## src/rtl/mem_bus_arbiter.sv

```systemverilog
// Two-source (I/D) line-bus arbiter onto one memory channel with per-source credits.
// Requests: 1-cycle registered, stalls both sources while the output is held; responses: 0-cycle routed by tag, no buffering.
package Mem;
    typedef logic [31:0] lineaddr_t;
    typedef logic [63:0] line_t;
endpackage

module mem_bus_arbiter #(
    parameter int MAX_OUTSTANDING = 4,
    parameter int ID_W            = 2
) (
    input  logic                clk,
    input  logic                rst,
    input  logic                i_req_valid,
    output logic                i_req_ready,
    input  logic                i_req_we,
    input  logic [ID_W-1:0]     i_req_id,
    input  Mem::lineaddr_t      i_req_addr,
    input  Mem::line_t          i_req_data,
    output logic                i_resp_valid,
    input  logic                i_resp_ready,
    output logic [ID_W-1:0]     i_resp_id,
    output Mem::line_t          i_resp_data,
    input  logic                d_req_valid,
    output logic                d_req_ready,
    input  logic                d_req_we,
    input  logic [ID_W-1:0]     d_req_id,
    input  Mem::lineaddr_t      d_req_addr,
    input  Mem::line_t          d_req_data,
    output logic                d_resp_valid,
    input  logic                d_resp_ready,
    output logic [ID_W-1:0]     d_resp_id,
    output Mem::line_t          d_resp_data,
    output logic                m_req_valid,
    input  logic                m_req_ready,
    output logic                m_req_we,
    output logic [ID_W:0]       m_req_id,
    output Mem::lineaddr_t      m_req_addr,
    output Mem::line_t          m_req_data,
    input  logic                m_resp_valid,
    output logic                m_resp_ready,
    input  logic [ID_W:0]       m_resp_id,
    input  Mem::line_t          m_resp_data
);
    localparam int   CNT_W = $clog2(MAX_OUTSTANDING + 1);
    localparam logic SRC_I = 1'b0;
    localparam logic SRC_D = 1'b1;

    logic [CNT_W-1:0] cnt_i, cnt_d;
    logic             out_valid;
    logic             last;
    logic             credit_i, credit_d, want_i, want_d, grant_i, grant_d;
    logic             can_load, req_hs_i, req_hs_d;
    logic             resp_src, resp_hs_i, resp_hs_d;

    assign credit_i = cnt_i < CNT_W'(MAX_OUTSTANDING);
    assign credit_d = cnt_d < CNT_W'(MAX_OUTSTANDING);
    assign want_i   = i_req_valid & credit_i;
    assign want_d   = d_req_valid & credit_d;
    assign grant_i  = want_i & (~want_d | (last == SRC_D));
    assign grant_d  = want_d & (~want_i | (last == SRC_I));
    assign can_load = ~out_valid | m_req_ready;

    // Gated by rst so nothing is accepted while reset holds the credit state cleared.
    assign i_req_ready = rst & can_load & credit_i & grant_i;
    assign d_req_ready = rst & can_load & credit_d & grant_d;
    assign req_hs_i    = i_req_valid & i_req_ready;
    assign req_hs_d    = d_req_valid & d_req_ready;

    assign m_req_valid = out_valid;

    always_ff @(posedge clk or negedge rst) begin
        if (!rst) begin
            out_valid  <= 1'b0;
            m_req_we   <= 1'b0;
            m_req_id   <= '0;
            m_req_addr <= '0;
            m_req_data <= '0;
            last       <= SRC_D;
        end else if (req_hs_i) begin
            out_valid  <= 1'b1;
            m_req_we   <= i_req_we;
            m_req_id   <= {SRC_I, i_req_id};
            m_req_addr <= i_req_addr;
            m_req_data <= i_req_data;
            last       <= SRC_I;
        end else if (req_hs_d) begin
            out_valid  <= 1'b1;
            m_req_we   <= d_req_we;
            m_req_id   <= {SRC_D, d_req_id};
            m_req_addr <= d_req_addr;
            m_req_data <= d_req_data;
            last       <= SRC_D;
        end else if (m_req_ready) begin
            out_valid  <= 1'b0;
        end
    end

    assign resp_src     = m_resp_id[ID_W];
    assign i_resp_valid = m_resp_valid & (resp_src == SRC_I);
    assign d_resp_valid = m_resp_valid & (resp_src == SRC_D);
    assign i_resp_id    = m_resp_id[ID_W-1:0];
    assign d_resp_id    = m_resp_id[ID_W-1:0];
    assign i_resp_data  = m_resp_data;
    assign d_resp_data  = m_resp_data;
    assign m_resp_ready = (resp_src == SRC_D) ? d_resp_ready : i_resp_ready;
    assign resp_hs_i    = i_resp_valid & i_resp_ready;
    assign resp_hs_d    = d_resp_valid & d_resp_ready;

    // A response to a source with nothing outstanding is forwarded but cannot underflow the count.
    always_ff @(posedge clk or negedge rst) begin
        if (!rst) begin
            cnt_i <= '0;
            cnt_d <= '0;
        end else begin
            if (req_hs_i && !resp_hs_i)
                cnt_i <= cnt_i + CNT_W'(1);
            else if (!req_hs_i && resp_hs_i && cnt_i != '0)
                cnt_i <= cnt_i - CNT_W'(1);
            if (req_hs_d && !resp_hs_d)
                cnt_d <= cnt_d + CNT_W'(1);
            else if (!req_hs_d && resp_hs_d && cnt_d != '0)
                cnt_d <= cnt_d - CNT_W'(1);
        end
    end

    a_resp_i_no_outstanding: assert property (@(posedge clk) disable iff (!rst) resp_hs_i |-> cnt_i != '0);
    a_resp_d_no_outstanding: assert property (@(posedge clk) disable iff (!rst) resp_hs_d |-> cnt_d != '0);
    a_cnt_i_overflow: assert property (@(posedge clk) disable iff (!rst)
        (req_hs_i && !resp_hs_i) |-> cnt_i != CNT_W'(MAX_OUTSTANDING));
    a_cnt_d_overflow: assert property (@(posedge clk) disable iff (!rst)
        (req_hs_d && !resp_hs_d) |-> cnt_d != CNT_W'(MAX_OUTSTANDING));
endmodule

```

## config.mk

```make
export PLATFORM = asap7
export DESIGN_NAME = mem_bus_arbiter
export DESIGN_NICKNAME = d
export VERILOG_FILES = /design/src/rtl/mem_bus_arbiter.sv
export SDC_FILE = /design/constraint.sdc
export NUM_CORES = 1
export LEC_CHECK = 0
export BUFFER_PORTS_ARGS = -buffer_cell BUFx2_ASAP7_75t_R
export CORE_AREA = 1 1 16.3 16.5
export CORNER = BC
export CTS_CLUSTER_DIAMETER = 30
export DETAILED_ROUTE_END_ITERATION = 8
export DIE_AREA = 0 0 17.3 17.5
export GPL_ROUTABILITY_DRIVEN = 0
export MAX_ROUTING_LAYER = M5
export PLACE_DENSITY = 0.85
export SETUP_SLACK_MARGIN = 5.0
export SLEW_MARGIN = 20
export SYNTH_ARGS = -nofsm -noshare
export SYNTH_HDL_FRONTEND = slang
export SYNTH_SLANG_ARGS = --single-unit
```

## constraint.sdc

```tcl
# times in ps, capacitances in fF
create_clock -name clk -period 260 [get_ports clk]
set_clock_uncertainty 5 [all_clocks]
set_input_delay 26 -clock clk [delete_from_list [all_inputs] [get_ports clk]]
set_output_delay 26 -clock clk [all_outputs]
set_load 2 [all_outputs]
```

==> flow_summary.ini, run 1 <==
[clock_network]
tritoncts = done
cts_sinks = 108
clk_latency_ps = 51
postCtsSetupBuffers = 0
cts_buffer_depth = 2
htree_levels = 3
path_clk_slew_ps = 27
cts-root-buf = BUFx4
cts_made_buffers = 9

[detailed_routing]
wl_um = 3109
wl_per_cell_um = 2.248
drt-pass1-iter-count = 4
dr_total_vias = 9291
drc = 0
final_antenna_net_count = 0
via_per_inst = 6.718
drtIter0Drc = 378

[timing]
rsz0062_at_grt = false
tns_ps = 0
fin_crit_sh_pct = 96.24
setup_viol = 0
maxSlewViolCount = 0
slew_headroom_pct = 46.29
tightestPinTransition_ps = 171.9
hold_violations = 0
fmax_ghz = 3.996
post-route-min-period_ps = 250.2

[cells_and_area]
final_net_count = 1538
final_cell_area_um2 = 135.5
antenna_cells = 0
layout_common_cells = BUFx2 (662), INVx1 (113), DFFASRHQNx1 (108), TIEHIx1 (108), AND3x1 (102)
layout_commonest_cell = BUFx2
drive_gt1_share_pct = 56.50
syn_to_final_growth_pct = 53.73

[power_and_ir_drop]
p_leak_uw = 0.06165
vdd_drop_max_mv = 9.527
power_density_mw_per_mm2 = 24470

[worst_hold_path]
hp-class = in2reg

[yosys]
async_reset_ff_share_pct = 100.0
ys.warnings.count = 1
ys_seq_area_share_pct = 46.45
synthSimpleGateAreaFrac_pct = 12.42
ys_ff_latch = 108
syn-mean-instance-area_um2 = 0.1366
synth_comb_area_leader = buffers and inverters
synth_area_um2 = 88.14
ys.flop_type = DFFASRHQNx1
synthXorXnorAreaFrac_pct = 0.3805
synth_adder_area_share_pct = 0.2316
synth_compound_gate_area_share_pct = 20.08
yosysUniqueCellTypes = 35
syn_inst = 645

[floorplan]
die_h_um = 17.50
initial_core_util_pct = 37.61
ios = 511
die-area_um2 = 302.8
placeableCoreArea_um2 = 234.4
row_count = 57
die_x_um = 17.30

[critical_path]
endpoint_kind = flop
startpoint_type = flop
worstPathRequired_ps = 295
cp_data_arrival_time_ps = 286
cp_max_fo = 44
criticalPathCategory = reg2reg

[grt]
grt_pass1_wl_um = 4228
grt-ovfl-total = 0
grt_max_degree = 108
grt_usage_pct = 14.27
first_global_vias = 8219

[place]
port_buffers = 312
dp_hpwl_um = 1898
postPlaceCellArea_um2 = 107.7

[status]
status = complete, no violations

[run]
drv_cap = 0
[synth_stat cells (2+ instances only)]
cell type | n | share of area (%)
BUFx3 | 9 | 0.89
AO21x1 | 4 | 0.40
AND2x2 | 6 | 0.60
DFFASRHQNx1 | 108 | 46
OA21x2 | 4 | 0.46
BUFx2 | 165 | 14
OAI21x1 | 2 | 0.26
AO221x1 | 100 | 17
AND4x1 | 2 | 0.23
INVx1 | 113 | 5.6
NAND2x1 | 3 | 0.30
AND3x1 | 102 | 10
AOI21x1 | 2 | 0.26
OA211x2 | 4 | 0.53
[final timing paths]
check	endpoint	from	cells after the start	slack, ps
setup / recovery	m_req_addr[19]	cnt_i[2]	6	10
max in group asynchronous	m_req_addr[0]	rst	6	130
setup reg to reg	m_req_addr[19]	cnt_i[2]	6	10
hold reg to reg	last	last	1	38
min in group asynchronous	m_req_addr[18]	rst	5	12
hold / removal	m_req_id[0]	d_req_id[0]	4	0.7
[timing repair]
action / CTS / global route
hold endpoints to repair: 101 / 78
gates resized for setup: 0 / 1
hold buffers: 209 / 140
endpoints found under the setup margin: 0 / 1
[cells by family (layout without fill, tap and decap cells)]
| kind of cell | Yosys count | after routing |
|---|---|---|
| buffers and inverters | 289 | 806 |
| AOI/OAI and AO/OA | 124 | 124 |
| and+or+nand+nor | 120 | 120 |
| DFF | 108 | 108 |
| xor gates and xnor gates | 2 | 2 |
| adders and majority gates | 1 | 1 |
| other | 1 | 108 |
[per-stage QoR]
stage / hold WS (ps) / worst slack, ps / cells / total power [µW] / util [%]
floorplan: -4.792 / 34.06 / 752 / 2111 / -
global placement: 24.13 / 42.16 / 1017 / 2544 / 45.94
detailed placement: 23.97 / 39.56 / 1017 / 2559 / 45.94
CTS: -17.97 / 5.927 / 1242 / 3143 / 53.32
global route: -1.890 / 5.621 / 1383 / 3409 / 57.81
finish: 0.7251 / 9.775 / 1383 / 3315 / 57.81
[power breakdown]
part,internal [µW],total (µW),switching [µW],leakage (µW)
combinational,933,1780,849,0.0477
sequential,1070,1190,120,0.0128
clock,109,345,236,0.00123
[flip-flops by register name (all words and copies together), names as in the netlist]
| register | count |
|---|---|
| cnt_i | 3 |
| m_req_data | 64 |
| m_req_id | 3 |
| m_req_valid | 1 |
| cnt_d | 3 |
| m_req_we | 1 |
| m_req_addr | 32 |
| last | 1 |
[worst max-delay path, cell delays in order, from the launching register on]
cell         delay (ps)
DFFASRHQNx1          62
AND2x2               29
NAND3x2              16
BUFx3                34
AND3x1               30
AO221x1              17
BUFx2                15
[layout make-up]
class / count / area [µm²]
clock buffer: 10 / 0.9914
clock inverter: 6 / 1.050
fill: 960 / 98.87
inverter: 114 / 5.016
multi-input combinational: 247 / 29.25
sequential: 108 / 40.94
tap: 114 / 3.324
tie: 108 / 4.724
timing repair buffer: 676 / 50.20
[routing by layer]
metal	wire length (µm)	global-route usage (%)	part of all wire [%]
M2	822	22.49	26
M3	1430	20.46	46
M4	570	5.748	18
M5	285	5.705	9.2
M6	0	-	0
M7	0	-	0
(Power assumes the default switching activity.)
==> inputs of run 2 (changes only) <==
--- a/config.mk
+++ b/config.mk
@@ -12,8 +12,9 @@
 export DETAILED_ROUTE_END_ITERATION = 8
 export DIE_AREA = 0 0 17.3 17.5
 export GPL_ROUTABILITY_DRIVEN = 0
+export GPL_TIMING_DRIVEN = 0
 export MAX_ROUTING_LAYER = M5
-export PLACE_DENSITY = 0.85
+export PLACE_DENSITY_LB_ADDON = 0.08
 export SETUP_SLACK_MARGIN = 5.0
 export SLEW_MARGIN = 20
 export SYNTH_ARGS = -nofsm -noshare
==> run 2 against run 1 <==
Net effect:
- critical path depth is 3 higher
- clock power rose by 4%
- combinational power increased by 7%
- utilization increased by 9.7 points
- maximum frequency is 7.8% higher
- critical path type unchanged
==> flow_summary.ini, run 2 (synthesis gave the netlist of run 1 again) <==
[critical_path]
cpLargestDelayFamily = compound AO/OA/AOI/OAI gates
r2r-start = cnt_d[2]
cp_num_buf_inv = 3
worstPathRequired_ps = 295
startpoint_type = flop
cp_data_arrival_time_ps = 267
cp_max_fo = 10
critical-path-slowest-cell = DFFASRHQNx1
criticalPathCategory = reg2reg
r2r_slack_ps = 28
cpPeakStageDelay_ps = 49
crit_chain = BUFx3 > AND2x2 > OA211x2 > BUFx6f > NAND2x1 > FAx1 > INVx1 > OA21x2 > AO222x2
reg2reg_to = cnt_d[1]
r2r_cells = 9
endpoint_kind = flop

[power_and_ir_drop]
vdd_drop_max_mv = 6.704
total_power_uw = 3443
power_density_mw_per_mm2 = 21760
p_leak_uw = 0.07569

[grt]
grt-ovfl-total = 0
grt_max_degree = 48
grt_usage_pct = 15.85
grt_pass1_wl_um = 4704
first_global_vias = 9735

[cells_and_area]
final_cell_area_um2 = 158.3
largest_reg_flops = 64
nFillCells = 1334
max_flop_register = m_req_data
regArea_um2 = 40.94
multi_input_area_um2 = 29.19
layout_common_cells = BUFx2 (973), INVx1 (113), DFFASRHQNx1 (108), TIEHIx1 (108), AND3x1 (102)
final_net_count = 1852
top_regs = m_req_data: 64 flops, m_req_addr: 32 flops
fin_util_pct = 67.53
layout_commonest_cell = BUFx2
syn_to_final_growth_pct = 79.55
drive_gt1_share_pct = 65.07
antenna_cells = 0

[clock_network]
path_clk_slew_ps = 26
cts_made_buffers = 9
clk_latency_ps = 52
cts_sinks = 108
htree_levels = 3
tritoncts = done
cts_buffer_depth = 2
cts-root-buf = BUFx4

[status]
status = complete, no violations

[floorplan]
row_count = 57
die-area_um2 = 302.8
ios = 511
die_x_um = 17.30
initial_core_util_pct = 37.61
placeableCoreArea_um2 = 234.4
die_h_um = 17.50

[timing]
rsz0062_at_grt = false
setup_viol = 0
tightestPinTransition_ps = 73.18
fmax_ghz = 4.306
maxSlewViolCount = 0
slew_headroom_pct = 77.13
post-route-min-period_ps = 232.2
tns_ps = 0
fin_crit_sh_pct = 89.31
hold_violations = 0

[worst_hold_path]
hp-class = in2reg
hold_path_end = m_req_addr[31]
hp-start = d_req_addr[31]
min_delay_path_depth = 4

[detailed_routing]
drc = 0
drt-pass1-iter-count = 4
wl_um = 3238
via_per_inst = 6.038
dr_total_vias = 10250
drtIter0Drc = 355
wl_per_cell_um = 1.908
final_antenna_net_count = 0

[place]
dp_hpwl_um = 2369
port_buffers = 444
postPlaceCellArea_um2 = 129.2

[run]
drv_cap = 0
[run 2: power breakdown]
part           internal [µW]  switching, µW  leakage [µW]  total (µW)
sequential              1070            105        0.0128        1170
clock                    110            248       0.00132         358
combinational           1030            886        0.0616        1910
[run 2: layout make-up]
| cell class | instances | area share [%] |
|---|---|---|
| plain buffers | 174 | 8.144 |
| clock buffers | 9 | 0.5804 |
| clock inverters | 7 | 0.7647 |
| inverters | 114 | 3.160 |
| multi-input cells | 247 | 18.44 |
| flip-flops and latches | 108 | 25.87 |
| well taps | 114 | 2.101 |
| tie cells | 108 | 2.985 |
| repair buffers | 816 | 37.95 |
[run 2: worst max path at each step]
stage,start,to,slack (ps),cells past startpoint
final,cnt_d[2],cnt_d[1],28,9
after global routing,m_req_valid,i_req_ready,18,5
after CTS,last,i_req_ready,9,6
after detailed placement,rst,cnt_d[1],-20,10
after global placement,rst,cnt_d[1],-122,9
after floorplan,m_req_valid,cnt_d[1],34,8
[run 2: worst min-delay path, delay by kind of cell]
kind                   cells  cell delay, ps
buffers and inverters      2              23
AO/OA/AOI/OAI              1              14
AND/OR/NAND/NOR            1               9
[run 2: through the flow]
stage          setup slack [ps]  hold WS (ps)  std cells
2_1_floorplan             34.06        -4.792        752
3_3_place_gp             -121.8         29.67       1310
4_1_cts                   9.220        -17.65       1600
5_1_grt                   18.07       -0.4792       1697
3_5_place_dp             -19.82         28.43       1312
6_report                  27.78         1.280       1697
[run 2: routing by layer]
metal  wire, µm  GRT usage (%)  share of wire [%]
M5          326          7.930                 10
M3         1476          22.97                 46
M7            0              -                  0
M2         1052          25.27                 32
M4          382          4.234                 12
M6            0              -                  0
[run 2: timing repair]
| item | 4_1_cts | 5_1_grt |
|---|---|---|
| pin swaps | 1 | 0 |
| setup buffers | 4 | 0 |
| resized for setup | 0 | 0 |
| hold buffers | 268 | 98 |
| setup endpoints to repair | 1 | 1 |
| endpoints found under the hold margin | 121 | 74 |
==> inputs of run 3 (changes only) <==
--- a/config.mk
+++ b/config.mk
@@ -14,7 +14,7 @@
 export GPL_ROUTABILITY_DRIVEN = 0
 export GPL_TIMING_DRIVEN = 0
 export MAX_ROUTING_LAYER = M5
-export PLACE_DENSITY_LB_ADDON = 0.08
+export PLACE_DENSITY = 0.75
 export SETUP_SLACK_MARGIN = 5.0
 export SLEW_MARGIN = 20
 export SYNTH_ARGS = -nofsm -noshare
==> run 3 against run 2 <==
Net effect:
- power up 0.26%
- first-iteration DRC count increased by 3.7%
- flip-flop and latch count is the same
- sequential share of layout area up 0.40 points
- register-to-register slack about the same
- wire length is 8.9% higher
- design area shrank 1.5%
==> flow_summary.ini, run 3 (synthesis gave the netlist of run 1 again) <==
[clock_network]
cts_buffer_depth = 2
htree_levels = 3
cts_sinks = 108
cts-root-buf = BUFx4
path_clk_slew_ps = 25
cts_made_buffers = 9
tritoncts = done
clk_latency_ps = 51

[floorplan]
initial_core_util_pct = 37.61
die_x_um = 17.30
die-area_um2 = 302.8
row_count = 57
ios = 511
die_h_um = 17.50
placeableCoreArea_um2 = 234.4

[cells_and_area]
largest_reg_flops = 64
regArea_um2 = 40.94
final_net_count = 1821
fin_util_pct = 66.50
antenna_cells = 0
layout_commonest_cell = BUFx2
nFillCells = 1148
final_cells = 1666
multi_input_area_um2 = 29.19
layout_common_cells = BUFx2 (943), INVx1 (113), DFFASRHQNx1 (108), TIEHIx1 (108), AND3x1 (102)
top_regs = m_req_data: 64 flops, m_req_addr: 32 flops
drive_gt1_share_pct = 64.37
syn_to_final_growth_pct = 76.82
max_flop_register = m_req_data

[timing]
setup_viol = 0
tightestPinTransition_ps = 140.2
fmax_ghz = 4.086
post-route-min-period_ps = 244.8
maxSlewViolCount = 0
rsz0062_at_grt = false
slew_headroom_pct = 56.18
hold_violations = 0
fin_crit_sh_pct = 94.14

[detailed_routing]
dr_total_vias = 10470
drtIter0Drc = 368
wl_per_cell_um = 2.117
final_antenna_net_count = 0
wl_um = 3527
drc = 0
via_per_inst = 6.283
drt-pass1-iter-count = 4

[critical_path]
startpoint_type = flop
endpoint_kind = primary output
cp_max_fo = 19
criticalPathCategory = reg2out
cpLargestDelayFamily = buffers and inverters
cpPeakStageDelay_ps = 54
cp_data_arrival_time_ps = 214
cp_num_buf_inv = 3
critical-path-slowest-cell = DFFASRHQNx1
crit_chain = NAND3x1 > NAND3x2 > INVx2 > BUFx3 > BUFx2
worstPathRequired_ps = 229

[power_and_ir_drop]
vdd_drop_max_mv = 7.586
power_density_mw_per_mm2 = 22150
p_leak_uw = 0.07435

[grt]
grt_usage_pct = 16.61
grt_max_degree = 47
grt-ovfl-total = 0
first_global_vias = 9734
grt_pass1_wl_um = 4915

[run]
drv_cap = 0

[place]
dp_hpwl_um = 2491
port_buffers = 444
dp.cells = 1312

[status]
status = complete, no violations

[worst_hold_path]
hp-class = in2reg
==> run 3: routing by layer <==
metal  up-vias  global-route usage [%]  wire length, µm
M7           -                       -                0
M5           0                   7.498              353
M1        3791                       -                -
M4         354                   4.657              521
M6           0                       -                0
M2        5181                   27.32             1056
M3        1141                   23.82             1594
==> run 3: timing repair <==
| item | 4_1_cts | 5_1_grt |
|---|---|---|
| setup endpoints to repair | 1 | 0 |
| setup buffers | 3 | 0 |
| endpoints found under the hold margin | 134 | 64 |
| hold buffers | 267 | 69 |
| resized for setup | 1 | 0 |
==> run 3: metrics by stage <==
stage	hold slack (ps)	setup TNS [ps]	worst slack (ps)	area (µm²)	total power [µW]
6_report	1.777	0	15.24	155.8	3452
5_1_grt	-0.6093	0	6.985	155.8	3560
4_1_cts	-31.94	0	13.15	150.8	3383
3_5_place_dp	28.99	-103.1	-31.50	129.2	2702
3_3_place_gp	29.74	-10636	-125.3	128.5	2693
2_1_floorplan	-4.792	0	34.06	92.82	2111
==> run 3: area by class of cell <==
type / count / share of cell area, %
flip-flops and latches: 108 / 26.27
inverters: 114 / 3.209
well taps: 114 / 2.133
tie cells: 108 / 3.031
clock inverters: 5 / 0.4491
clock buffers: 11 / 0.8139
plain buffers: 174 / 8.270
multi-input cells: 247 / 18.73
repair buffers: 785 / 37.09
==> run 3: worst min-delay path, delay by kind of cell <==
kind | cells | cell delay, ps
buffers and inverters | 2 | 23
AOI/OAI and AO/OA | 1 | 14
and+or+nand+nor | 1 | 9
==> run 3: power breakdown <==
| group | switching, µW | internal (µW) |
|---|---|---|
| Clock | 231 | 134 |
| Combinational | 896 | 1020 |
| Sequential | 104 | 1070 |
==> run 3: worst paths after layout <==
kind	depth (start not counted)	to	from	slack, ps
hold reg to reg	1	last	last	39
setup / recovery	5	i_req_ready	last	15
min in group asynchronous	4	m_req_data[46]	rst	14
setup reg to reg	9	cnt_d[1]	cnt_d[2]	27
max in group asynchronous	5	last	rst	148
hold / removal	4	m_req_data[18]	d_req_data[18]	2
